### config.mk
export PLATFORM = asap7
export DESIGN_NAME = uart_duty_cmd_parser
export DESIGN_NICKNAME = d
export VERILOG_FILES = /design/src/rtl/uart_duty_cmd_parser.sv
export SDC_FILE = /design/constraint.sdc
export NUM_CORES = 1
export LEC_CHECK = 0
export BUFFER_PORTS_ARGS = -buffer_cell BUFx2_ASAP7_75t_R
export CAP_MARGIN = 20
export CORE_ASPECT_RATIO = 0.9
export CORE_MARGIN = 1
export CORE_UTILIZATION = 55
export CORNER = BC
export DETAILED_ROUTE_END_ITERATION = 8
export GPL_ROUTABILITY_DRIVEN = 1
export PLACE_DENSITY_LB_ADDON = 0.12
export REMOVE_ABC_BUFFERS = 1
export SYNTH_ARGS = -nofsm -noshare
export SYNTH_HDL_FRONTEND = slang
export SYNTH_SLANG_ARGS = --single-unit
export TNS_END_PERCENT = 20
### constraint.sdc
# times in ps, capacitances in fF
create_clock -name clk -period 260 [get_ports clk]
set_input_delay 13 -clock clk [delete_from_list [all_inputs] [get_ports clk]]
set_output_delay 13 -clock clk [all_outputs]
set_load 2 [all_outputs]
### src/rtl/uart_duty_cmd_parser.sv
// Parses ASCII duty commands ('D'/'d', 1..MAX_DIGITS decimal digits, CR/LF) into the PWM duty register.
// Optional UART_DUTY_ACK_EN adds a one-entry 'K'/'E' response channel (tx_data/tx_valid/tx_ready).
module uart_duty_cmd_parser #(
    parameter int MAX_DIGITS     = 3,
    parameter int TIMEOUT_CYCLES = 1000000
) (
    input  logic       clk,
    input  logic       reset,
    input  logic [7:0] rx_data,
    input  logic       rx_valid,
    output logic [7:0] duty,
    output logic       duty_valid,
    output logic       cmd_error,
    output logic       busy
`ifdef UART_DUTY_ACK_EN
    ,
    output logic [7:0] tx_data,
    output logic       tx_valid,
    input  logic       tx_ready
`endif
);
    typedef enum logic [1:0] {IDLE, DIGITS, DISCARD} state_t;

    localparam int              TW       = (TIMEOUT_CYCLES > 1) ? $clog2(TIMEOUT_CYCLES + 1) : 1;
    localparam logic [TW-1:0]   TMO_LAST = TW'((TIMEOUT_CYCLES > 0) ? TIMEOUT_CYCLES - 1 : 0);
    localparam logic [1:0]      MAX_CNT  = 2'(MAX_DIGITS);

    state_t          state_reg;
    logic [9:0]      acc_reg;
    logic [1:0]      cnt_reg;
    logic [TW-1:0]   tmo_reg;
    logic [7:0]      duty_reg;
    logic            duty_valid_reg;
    logic            cmd_error_reg;
    logic            busy_reg;

    logic            is_cmd;
    logic            is_term;
    logic            is_blank;
    logic            is_digit;
    logic            acc_ok;
    logic            tmo_hit;
    logic            accept_evt;
    logic            reject_evt;
    logic [9:0]      acc_step;

    // Command outcomes are decoded here so the ack channel can load on the same edge as the pulses.
    always_comb begin
        is_cmd     = (rx_data == 8'h44) || (rx_data == 8'h64);
        is_term    = (rx_data == 8'h0D) || (rx_data == 8'h0A);
        is_blank   = (rx_data == 8'h20);
        is_digit   = (rx_data >= 8'h30) && (rx_data <= 8'h39);
        acc_step   = acc_reg * 10'd10 + {6'd0, rx_data[3:0]};
        acc_ok     = (cnt_reg != 2'd0) && (acc_reg <= 10'd255);
        tmo_hit    = (TIMEOUT_CYCLES != 0) && (tmo_reg == TMO_LAST);
        accept_evt = rx_valid && (state_reg == DIGITS) && is_term && acc_ok;
        if (rx_valid)
            reject_evt = is_term && ((state_reg == DISCARD) || ((state_reg == DIGITS) && !acc_ok));
        else
            reject_evt = (state_reg != IDLE) && tmo_hit;
    end

    always_ff @(posedge clk or negedge reset) begin
        if (!reset) begin
            state_reg      <= IDLE;
            acc_reg        <= '0;
            cnt_reg        <= '0;
            tmo_reg        <= '0;
            duty_reg       <= '0;
            duty_valid_reg <= 1'b0;
            cmd_error_reg  <= 1'b0;
            busy_reg       <= 1'b0;
        end else begin
            duty_valid_reg <= accept_evt;
            cmd_error_reg  <= reject_evt;
            if (accept_evt)
                duty_reg <= acc_reg[7:0];

            case (state_reg)
                IDLE: begin
                    tmo_reg <= '0;
                    if (rx_valid && is_cmd) begin
                        state_reg <= DIGITS;
                        busy_reg  <= 1'b1;
                        acc_reg   <= '0;
                        cnt_reg   <= '0;
                    end else if (rx_valid && !is_term && !is_blank) begin
                        state_reg <= DISCARD;
                        busy_reg  <= 1'b1;
                    end
                end
                DIGITS: begin
                    if (rx_valid) begin
                        tmo_reg <= '0;
                        if (is_digit && (cnt_reg < MAX_CNT)) begin
                            acc_reg <= acc_step;
                            cnt_reg <= cnt_reg + 2'd1;
                        end else if (is_cmd) begin
                            acc_reg <= '0;
                            cnt_reg <= '0;
                        end else if (is_term) begin
                            state_reg <= IDLE;
                            busy_reg  <= 1'b0;
                        end else begin
                            // one digit too many, or any stray character
                            state_reg <= DISCARD;
                        end
                    end else if (tmo_hit) begin
                        state_reg <= IDLE;
                        busy_reg  <= 1'b0;
                        tmo_reg   <= '0;
                    end else begin
                        tmo_reg <= tmo_reg + TW'(1);
                    end
                end
                DISCARD: begin
                    if (rx_valid) begin
                        tmo_reg <= '0;
                        if (is_term) begin
                            state_reg <= IDLE;
                            busy_reg  <= 1'b0;
                        end
                    end else if (tmo_hit) begin
                        state_reg <= IDLE;
                        busy_reg  <= 1'b0;
                        tmo_reg   <= '0;
                    end else begin
                        tmo_reg <= tmo_reg + TW'(1);
                    end
                end
                default: begin
                    state_reg <= IDLE;
                    busy_reg  <= 1'b0;
                end
            endcase
        end
    end

    assign duty       = duty_reg;
    assign duty_valid = duty_valid_reg;
    assign cmd_error  = cmd_error_reg;
    assign busy       = busy_reg;

`ifdef UART_DUTY_ACK_EN
    logic [7:0] tx_data_reg;
    logic       tx_valid_reg;

    // A fresh response replaces a pending one; tx_ready only drains when nothing new arrives.
    always_ff @(posedge clk or negedge reset) begin
        if (!reset) begin
            tx_data_reg  <= 8'h00;
            tx_valid_reg <= 1'b0;
        end else if (accept_evt) begin
            tx_data_reg  <= 8'h4B;
            tx_valid_reg <= 1'b1;
        end else if (reject_evt) begin
            tx_data_reg  <= 8'h45;
            tx_valid_reg <= 1'b1;
        end else if (tx_ready) begin
            tx_valid_reg <= 1'b0;
        end
    end

    assign tx_data  = tx_data_reg;
    assign tx_valid = tx_valid_reg;
`endif

endmodule

==> After elaboration in Yosys (flattened, before gate mapping) <==
Cells that the tools add are included.
{ "totals": {"register_bits": 45, "in_bits": 11, "output_inout_bits": 11, "elab_cells": 91} }
{ "op_classes": {"addsub": 3, "mul": 1, "n_lt_le_gt_ge": 4, "n_eq_ne": 15, "mux": 33, "reduce_logical": 27} }
{ "op_table": {"columns": ["cell", "n"], "rows": [
  ["$mux 10", 4],
  ["$mux 20", 2],
  ["$pmux 20 s2", 1],
  ["$mux 2", 13],
  ["$add 20x1->20 const B", 1],
  ["$eq 20x20->1 const B", 1],
  ["$pmux 10 s2", 1],
  ["$eq 8x4->1 const B", 2],
  ["$eq 8x7->1 const B", 2],
  ["$logic_and 1x1->1", 12],
  ["$ne 3x3->1 const B", 4],
  ["$add 10x4->10", 1],
  ["$le 10x8->1 const B", 1],
  ["$mul 10x3->9 const B", 1],
  ["$mux 1", 9],
  ["$eq 8x6->1 const B", 1],
  ["$ge 8x6->1 const B", 1],
  ["$le 8x6->1 const B", 1],
  ["$reduce_and 4->1", 2],
  ["$reduce_bool 2->1", 4],
  ["$pmux 2 s3", 1],
  ["$ne 2x2->1 const B", 2],
  ["$pmux 2 s2", 1],
  ["$logic_not 1->1", 3],
  ["other kinds (10)", 12]
]} }

==> Depth between registers and ports, before layout <==
Gate-level depths: netlist of run 1.
{ "logic_depth": {"depth_word": 8, "mapped_depth": 11} }

==> Least setup slack after synthesis of run 1 <==
No wires, ideal clock.
{ "synth_path": {"path_type": "register to register", "startpoint": "reg acc_reg[2]", "endpoint": "reg acc_reg[8]", "setup_ps": 14.7, "t_arrival_ps": 266.6, "required_time_ps": 245.3, "path_slack_ps": -21.3, "path_stages_with_launch": 12, "cell_sequence": "DFFASRHQNx1 -> BUFx4f -> OR2x2 -> FAx1 -> NAND2x1 -> FAx1 -> XNOR2x2 -> XNOR2x2 -> XNOR2x2 -> AND3x1 -> AND3x1 -> AO211x2"} }
{ "synth_between": {"elab_chain_len": 5} }
{ "synth_lines": {"columns": ["element", "line", "rtl"], "rows": [
  ["start, declared", "29", "logic [9:0] acc_reg;"],
  ["start signal, assigned", "96", "acc_reg <= acc_step;"],
  ["$mul 10x3->9", "53", "acc_step = acc_reg * 10'd10 + {6'd0, rx_data[3:0]};"],
  ["$add 10x4->10", "53", null],
  ["$mux 10", "95", "if (is_digit && (cnt_reg < MAX_CNT)) begin"],
  ["$mux 10", "93", "if (rx_valid) begin"],
  ["$pmux 10 s2", "79", "case (state_reg)"]
]} }
No other way between the ends. The select of a mux whose other input is x is not followed.
A chain may end at the register's enable or synchronous reset.

==> Worst setup path after layout of run 1 <==
{ "layout_path": {"startpoint": "reg acc_reg[0]", "endpoint": "reg acc_reg[8]"} }
Same word-level chain as after synthesis.

==> results of run 1 <==
worst min path at each step:
stage                from         end  slack (ps)  cells after the start
2_1_floorplan       reset  acc_reg[0]          -4                      0
3_3_place_gp   rx_data[0]  acc_reg[0]          33                      2
3_5_place_dp   rx_data[0]  acc_reg[0]          33                      2
4_1_cts             reset  tmo_reg[4]          10                      2
5_1_grt             reset  tmo_reg[3]           6                      2
6_report            reset  tmo_reg[3]          -3                      2
final cells by class:
class / instances / area, sq um
Fill cell: 428 / 25.5
Inverter: 31 / 1.36
Multi-Input combinational cell: 206 / 22.6
Tap cell: 60 / 1.75
Tie cell: 45 / 1.97
Sequential cell: 45 / 17.1
Clock buffer: 8 / 0.904
Timing Repair Buffer: 41 / 3.21
power breakdown:
part           internal (mW)  switching, mW
sequential             0.173        0.00703
combinational         0.0433         0.0514
clock                 0.0831         0.0835
total                  0.300          0.142
kinds of logic after synthesis:
kind of cell | Yosys count | synth area share [%]
flops | 45 | 40.3
fa+ha+maj | 5 | 2.07
simple gates | 122 | 27.2
xor+xnor | 25 | 9.51
compound gates | 54 | 14.6
buf+inv | 45 | 6.13
other cells | 1 | 0.103
metal layers:
metal  track usage [%]  wire length (um)  vias to the layer above
M2                19.6               301                     1627
M1                   -                 -                     1110
M3                14.4               343                      145
M5                1.28                 7                        0
M4                2.30                60                        7
M6                   0                 0                        0
M7                   0                 0                        -
synthesized netlist by cell type, types with 3 or more instances:
master	count	share of area, %
AND4x1	7	1.7
OAI22x1	3	1.0
INVx1	31	3.2
OR2x2	11	2.3
OA21x2	13	3.1
NOR2x1	8	1.7
BUFx2	9	1.6
OR4x1	7	1.7
FAx1	3	1.4
XOR2x2	11	4.2
OAI21x1	7	1.9
DFFASRHQNx1	45	40
AO21x1	12	2.5
AO32x1	3	0.83
AO22x1	6	1.9
OR3x1	18	3.7
NAND2x1	26	5.4
AND2x2	13	2.7
OA211x2	4	1.1
AND3x1	18	3.7
OR5x1	4	1.1
XNOR2x2	13	4.9
critical path, stage by stage, from the launching register on:
cell         delay, ps
DFFASRHQNx1         47
OR2x2               21
FAx1                21
NAND2x1             12
FAx1                23
XNOR2x2             27
XNOR2x2             25
XNOR2x2             25
AND3x1              19
AND3x1              19
AO211x2             18
cell usage in the layout, fill, tap and decap left out, types with 2 or more instances in the layout:
cell,netlist,final
MAJx2,2,2
DFFASRHQNx1,45,45
AND2x4,2,2
OR5x1,4,4
TIEHIx1,1,45
OR2x2,11,11
NAND3x1,2,2
INVx1,31,31
BUFx12,0,2
AND4x1,7,7
AOI211x1,2,2
NOR2x1,8,8
AO21x1,12,12
AND3x1,18,18
AO22x1,6,6
NAND2x1,26,26
OA211x2,4,4
XNOR2x2,13,13
OR3x1,18,18
FAx1,3,3
AOI21x1,2,2
OAI21x1,7,7
OAI22x1,3,3
OA21x2,13,13
AND2x2,13,13
XOR2x2,11,11
OR4x1,7,7
AO32x1,3,3
BUFx3,2,15
BUFx2,9,32
through the flow:
step	setup TNS (ps)	utilization (%)	setup WS (ps)	instance area, sq um
floorplan	-61.1	-	-29.5	43.0
global placement	-3.16	63.8	-3.16	47.4
detailed placement	-9.45	63.8	-8.04	47.4
CTS	-9.88	65.7	-9.30	48.9
global route	-25.9	65.7	-18.0	48.9
finish	-8.32	65.7	-8.32	48.9
repair_timing:
item / 4_1_cts / 5_1_grt
hold endpoints to repair: 11 / 0
pin swaps: 4 / 1
setup buffers: 2 / 0
endpoints found under the setup margin: 2 / 2
hold buffers: 5 / 0
==> results.md, run 1 <==
* Cell area after synthesis at 42.3 sq um
* H-tree lvl count at 2
* WP data required at 288 ps
* FF-to-FF Start: acc_reg[0]
* GRT Residual Overflow at 0
* Cell Rows at 30
* R2r setup slk at -8 ps
* Core ar. at 74.4 sq um
* Slew Viols, Final at 0
* Gpl congestion at 0.562
* Fin cells at 436
* Max Root-Sink Buffers at 2
* Type of origin of the critical path: register
* Yosys warning count at 1
* Max Fclk at 3.73 GHz
* Largest net degree at the start of global routing at 46
* Hold WS at -2.62 ps
* RSZ-0062 raised after global routing: yes
* Total power at 442 uW
* Routed Antenna Nets at 0
* Final Hold Fails at 5
* Sequential fraction of the synthesis area at 40.3%
* Worst Hold Class: input port to async pin
* HPWL Detailed at 539 um
* Avg Synthesized Cell Area at 0.143 sq um
* # resized after CTS at 0
* Ports at 22
* Clock Sinks at 45
* Initial core utilization at 56.9%
* Vias in the first global route at 2,586
* R2R depth at 10
* Placed cell count at 421
* Pwr dens at 9040 mW/mm^2
* Final WS setup at -8.32 ps
* Worst reg2reg endpoint: acc_reg[8]
* Max reg flops at 20
* Worst slew pin tran at 164 ps
* Die height at 10.3 um
* Die Span X at 11.2 um
* Vias/cell at 6.63
* Final wirelength at 712 um
* Reg clk slew, reported paths at 30 ps
* Critical path peak fanout at 4
* #FFs+latches synth at 45
* Maximum VDD drop at 2990 uV
* Crit path kind: register to register
* Worst rel slew slack at 48.9%
* CTS Buf Count at 5
* Leakage at 27.6 nW
* Setup crit end: acc_reg[8]
* Ys async rst share at 100%
* First-pass GRT wire length at 1180 um
* Critical Path AT at 296 ps
* Pre-antenna DRT Iters at 4
* Worst Setup SP: acc_reg[0]
* Via Count at 2,889
* Failing checks: negative hold slack, negative setup slack
* TritonCTS clock tree: done
* Status: finished with violations
* Main synth FF type: DFFASRHQNx1
* Finish-stage setup viols at 1
* Worst-skew pair later-pin latency at 41 ps
* Routed len/inst at 1.63 um
* Share of cells above drive strength 1 at 33.0%
* Setup Skew at 4.09 ps
* Distinct cells, synth at 40
* Root buffer cell: BUFx2
* Max Cap Viol at 0
* Mapped Cells at 297
* Crit path time final at 268 ps
* Die footprint at 116 sq um
* Iter 0 DRT Violations at 84
* DRC at 0
* Layout Nets at 389
* Fin crit share at 103%
* Ant. Diodes at 0
* Global Route Usage Sum at 7.66%
* Synthesis-to-layout area growth at 15.5%
* Port bufs at 21
* CP endpoint kind: register
No activity file was read; power rests on OpenSTA's default activity.
==> inputs of run 2 (changes only) <==
- CORE_UTILIZATION: 55 -> 52
- CTS_CLUSTER_SIZE: not set -> 24
==> results.md, run 2 (synthesis results as in run 1) <==
* Vias in the first global route at 2,591 (+0.19%)
* Max Root-Sink Buffers at 2 (unchanged)
* Critical path peak fanout at 4 (unchanged)
* Final Hold Fails at 0 (-5)
* Cell Rows at 31 (+3.3%)
* Iter 0 DRT Violations at 82 (-2.4%)
* Max Fclk at 3.69 GHz (-1.1%)
* TritonCTS clock tree: done
* Fin crit share at 104% (+1.1 points)
* Pwr dens at 8300 mW/mm^2 (-8.2%)
* Global Route Usage Sum at 7.56% (-0.095 points)
* Total power at 404 uW (-8.5%)
* Vias/cell at 6.56 (-0.96%)
* Worst rel slew slack at 51.6% (+2.7 points)
* Worst Hold Class: input port to async pin
* CTS Buf Count at 5 (unchanged)
* Final wirelength at 726 um (+2.0%)
* DRC at 0 (unchanged)
* Type of origin of the critical path: register
* # resized after CTS at 0 (unchanged)
* Switching power at 149 uW (+5.1%)
* Crit path time final at 271 ps (+2.91 ps)
* Initial core utilization at 53.5% (-3.4 points)
* Layout Nets at 390 (+0.26%)
* Via Count at 2,881 (-0.28%)
* H-tree lvl count at 2 (unchanged)
* Leakage at 27.4 nW (-0.70%)
* Failing checks: negative setup slack
* GRT Residual Overflow at 0 (unchanged)
* Routed M4 length at 63 um (+5.0%)
* Int Pwr at 255 uW (-15%)
* Die footprint at 122 sq um (+4.7%)
* Die height at 10.6 um (+2.3%)
* Slew Viols, Final at 0 (unchanged)
* Port bufs at 21 (unchanged)
* Finish-stage setup viols at 2 (+1)
* CP endpoint kind: register
* Worst-skew pair later-pin latency at 41 ps (about the same)
* Critical Path AT at 300 ps (+4 ps)
* Share of cells above drive strength 1 at 33.2% (+0.18 points)
* WP data required at 289 ps (about the same)
* Maximum VDD drop at 2400 uV (-20%)
* Max Cap Viol at 0 (unchanged)
* Clock power frac at 31.4% (-6.3 points)
* Crit path kind: register to register
* Ports at 22 (unchanged)
* Largest net degree at the start of global routing at 46 (unchanged)
* Reg power frac at 44.6% (+3.7 points)
* M2 Wirelength at 324 um (+7.6%)
* Root buffer cell: BUFx2
* Most frequent cells in the layout: DFFASRHQNx1, TIEHIx1, BUFx2
* Core ar. at 79.1 sq um (+6.4%)
* Routed len/inst at 1.65 um (+1.3%)
* HPWL Detailed at 543 um (+0.78%)
* Routed Antenna Nets at 0 (unchanged)
* Worst slew pin tran at 155 ps (-8.69 ps)
* Pre-antenna DRT Iters at 6 (+2)
* Final WS setup at -11.2 ps (-2.91 ps)
* DR WL M3 at 328 um (-4.4%)
* Setup Skew at 3.93 ps (-0.161 ps)
* Top Layer Used: M5
* Switching share of total power at 36.9% (+4.8 points)
* Ant. Diodes at 0 (unchanged)
* Status: finished with violations
* Gpl congestion at 0.572 (+1.8%)
* Max reg flops at 20 (unchanged)
* Layout Utilization at 61.6% (-4.1 points)
* Die Span X at 11.5 um (+2.3%)
* Hold WS at 2.98 ps (+5.60 ps)
* First-pass GRT wire length at 1200 um (+2.1%)
* Clock Sinks at 45 (unchanged)
* Combinational power share at 24.0% (+2.6 points)
* Synthesis-to-layout area growth at 15.1%
* Reg clk slew, reported paths at 32 ps (+2 ps)
* RSZ-0062 raised after global routing: yes
-- run 2: cell count changes in the layout (fill, tap and decap cells not counted), sizes merged --
cell	change
INV	+2
BUF	-1
-- run 2: repair_timing --
action | 4_1_cts | 5_1_grt
pin swaps | 1 | 1
setup buffers | 2 | 1
gates cloned | 0 | 0
hold endpoints to repair | 19 | 0
hold buffers | 5 | 0
setup endpoints to repair | 2 | 3
-- run 2: worst paths after layout --
path	start	end	slack [ps]	cells past startpoint
hold reg to reg	duty[6]	duty[6]	50	2
setup reg to reg	acc_reg[2]	acc_reg[8]	-11	10
setup / recovery	acc_reg[2]	acc_reg[8]	-11	10
hold / removal	reset	tmo_reg[4]	3	2
max in group asynchronous	reset	tmo_reg[7]	220	2
min in group clk	rx_data[2]	acc_reg[2]	10	4
-- run 2: worst max-delay path: stages (launching register included) --
cell         delay [ps]
DFFASRHQNx1          47
OR2x2                21
FAx1                 21
NAND2x1              12
FAx1                 23
XNOR2x2              27
XNOR2x2              25
XNOR2x2              25
AND3x1               20
AND3x1               19
AO211x2              18
-- run 2: per-layer routing --
layer | vias to the layer above | GRT usage [%]
M1 | 1115 | -
M2 | 1612 | 19.8
M3 | 142 | 13.8
M4 | 12 | 2.05
M5 | 0 | 1.35
M6 | 0 | 0
M7 | - | 0
-- run 2: per-stage QoR --
stage / TNS, ps / setup WS [ps] / cells / area, sq um
final: -15.7 / -11.2 / 439 / 48.7
after global routing: -27.4 / -17.4 / 439 / 48.7
after CTS: -21.6 / -14.4 / 438 / 48.6
after detailed placement: -15.2 / -11.0 / 423 / 47.5
after global placement: -7.81 / -7.09 / 423 / 47.5
after floorplan: -61.1 / -29.5 / 327 / 43.0
-- run 2: area by class of cell --
type / count / area, sq um
Fill cell: 451 / 30.4
Multi-Input combinational cell: 206 / 22.6
Sequential cell: 45 / 17.1
Timing Repair Buffer: 42 / 3.30
Tie cell: 45 / 1.97
Tap cell: 62 / 1.81
Inverter: 31 / 1.36
Clock buffer: 6 / 0.437
Clock inverter: 2 / 0.175
-- run 2: power groups by stage --
| stage | Clock [mW] | Sequential [mW] | Combinational, mW |
|---|---|---|---|
| 2_1_floorplan | 0 | 0.190 | 0.0635 |
| 3_3_place_gp | 0 | 0.186 | 0.0930 |
| 3_5_place_dp | 0 | 0.186 | 0.0934 |
| 4_1_cts | 0.129 | 0.180 | 0.0969 |
| 5_1_grt | 0.136 | 0.181 | 0.102 |
| 6_report | 0.127 | 0.180 | 0.0971 |
==> inputs of run 3 (changes only) <==
- REMOVE_ABC_BUFFERS: 1 -> not set
==> results.md, run 3 (synthesis results as in run 1) <==
* Pre-antenna DRT Iters at 3 (-3)
* Routed len/inst at 1.65 um (-0.23%)
* Ports at 22 (unchanged)
* Worst path depth at 10 (unchanged)
* RSZ-0062 raised after global routing: yes
* Fin crit share at 105% (+0.57 points)
* Hold WS at -6.64 ps (-9.61 ps)
* Via Count at 2,927 (+1.6%)
* Finish-stage setup viols at 2 (unchanged)
* Max stage delay on crit path at 48 ps (about the same)
* R2R depth at 10 (unchanged)
* Cell Rows at 31 (unchanged)
* Max reg flops at 20 (unchanged)
* CP Cell Sequence: OR2x2, FAx1, NAND2x1, FAx1, XNOR2x2, XNOR2x2, XNOR2x2, AND3x1, AND3x1, AO211x2
* CTS Buf Count at 5 (unchanged)
* First-pass GRT wire length at 1230 um (+2.1%)
* WP data required at 290 ps (about the same)
* Share of cells above drive strength 1 at 33.3% (+0.18 points)
* Global Route Usage Sum at 7.70% (+0.13 points)
* Max Cap Viol at 0 (unchanged)
* Worst-skew pair later-pin latency at 43 ps (+2 ps)
* Leakage at 27.6 nW (+0.71%)
* Routed Antenna Nets at 0 (unchanged)
* Worst rel slew slack at 46.0% (-5.6 points)
* Pwr dens at 8600 mW/mm^2 (+3.6%)
* Area after DPL at 47.7 sq um (+0.37%)
* Total Neg Setup Slack at -21.0 ps (-5.25 ps)
* R2r setup slk at -13 ps (about the same)
* Critical Path AT at 302 ps (+3 ps)
* Clock Sinks at 45 (unchanged)
* Gpl congestion at 0.552 (-3.6%)
* Total power at 421 uW (+4.1%)
* Largest net degree at the start of global routing at 46 (unchanged)
* Combinational power share at 22.7% (-1.3 points)
* Type of origin of the critical path: register
* Slew Viols, Final at 0 (unchanged)
* Status: finished with violations
* Top cell by count, worst path: XNOR2x2
* Slowest stage cell, crit path: DFFASRHQNx1
* Setup Skew at 4.96 ps (+1.03 ps)
* Layout Nets at 391 (+0.26%)
* H-tree lvl count at 2 (unchanged)
* Max Fclk at 3.67 GHz (-0.55%)
* Fillers at 431 (-4.4%)
* TritonCTS clock tree: done
* Layout Utilization at 61.9% (+0.28 points)
* Port bufs at 21 (unchanged)
* DRC at 0 (unchanged)
* Die footprint at 122 sq um (unchanged)
* Most frequent cells in the layout: DFFASRHQNx1, TIEHIx1, INVx1, BUFx2, NAND2x1
* Die Span X at 11.5 um (unchanged)
* Synthesis-to-layout area growth at 15.6%
* Crit path time final at 273 ps (+1.49 ps)
* Root buffer cell: BUFx2
* Vias/cell at 6.65 (+1.4%)
* Final Hold Fails at 6 (+6)
* Iter 0 DRT Violations at 138 (+68%)
* Worst slew pin tran at 173 ps (+17.9 ps)
* Vias in the first global route at 2,653 (+2.4%)
* Die height at 10.6 um (unchanged)
* Critical path peak fanout at 4 (unchanged)
* Max Root-Sink Buffers at 2 (unchanged)
* HPWL Detailed at 561 um (+3.2%)
* Reg clk slew, reported paths at 34 ps (+2 ps)
* Final wirelength at 726 um (unchanged)
* Design Area, Final at 48.9 sq um (+0.45%)
* Buf/Inv on CP at 0 (unchanged)
* Switching share of total power at 36.2% (-0.72 points)
* Clock power frac at 34.4% (+3.0 points)
* Crit path kind: register to register
* Failing checks: negative hold slack, negative setup slack
* Ant. Diodes at 0 (unchanged)
* Switching power at 152 uW (+2.1%)
* Reg power frac at 42.9% (-1.7 points)
* CP endpoint kind: register
* Worst Hold Class: input port to async pin
* Initial core utilization at 53.5% (unchanged)
* GRT Residual Overflow at 0 (unchanged)
* Final WS setup at -12.7 ps (-1.49 ps)
* Core ar. at 79.1 sq um (unchanged)
* Int Pwr at 269 uW (+5.3%)
* Crit-path leading delay family: XOR/XNOR gates
* Maximum VDD drop at 3240 uV (+35%)
run 3: cell types whose count changed in the layout (fill, tap and decap cells not counted):
cell   previous run  this run
BUFx2            32        31
BUFx3            16        17
BUFx8             0         1
INVx3             1         0
INVx5             1         2
run 3: layer usage:
metal  track usage (%)  routed length [um]  vias to the layer above
M7                   0                   0                        -
M2                19.3                 315                     1664
M4                2.31                  55                       15
M1                   -                   -                     1115
M6                   0                   0                        0
M5                1.49                  11                        0
M3                14.6                 343                      133
run 3: area by class of cell:
type | count | area, sq um | area share [%]
multi-input cells | 206 | 22.6 | 46.2
flip-flops and latches | 45 | 17.1 | 34.9
repair buffers | 43 | 3.38 | 6.91
tie cells | 45 | 1.97 | 4.02
well taps | 62 | 1.81 | 3.69
inverters | 31 | 1.36 | 2.77
clock buffers | 6 | 0.539 | 1.10
clock inverters | 2 | 0.204 | 0.417
run 3: what timing repair did:
action,CTS,global route
pin swaps,2,5
hold buffers,5,0
endpoints found under the setup margin,2,3
setup buffers,2,0
endpoints found under the hold margin,33,0
resized for setup,0,0
cloned,0,0
run 3: final timing paths:
check / endpoint / startpoint
min in group clk: acc_reg[2] / rx_data[2]
min: tmo_reg[3] / reset
max: acc_reg[8] / acc_reg[2]
max in group asynchronous: acc_reg[4] / reset
max reg2reg: acc_reg[8] / acc_reg[2]
min reg2reg: duty[0] / duty[0]
run 3: worst reg2reg max path, stage delays in order (launching register included):
cell,delay [ps]
DFFASRHQNx1,48
OR2x2,22
FAx1,22
NAND2x1,13
FAx1,24
XNOR2x2,31
XNOR2x2,21
XNOR2x2,25
AND3x1,19
AND3x1,19
AO211x2,18
run 3: power by group through the flow:
stage	combinational, mW	clock [mW]	sequential, mW
3_5_place_dp	0.0928	0	0.186
4_1_cts	0.0953	0.146	0.181
3_3_place_gp	0.0922	0	0.186
5_1_grt	0.100	0.153	0.181
6_report	0.0956	0.145	0.181
2_1_floorplan	0.0760	0	0.184
run 3: metrics by stage:
| stage | std cells | setup WS, ps |
|---|---|---|
| final | 440 | -12.7 |
| after detailed placement | 425 | -7.49 |
| after floorplan | 341 | -21.3 |
| after CTS | 440 | -13.6 |
| after global routing | 440 | -22.0 |
| after global placement | 425 | -1.07 |
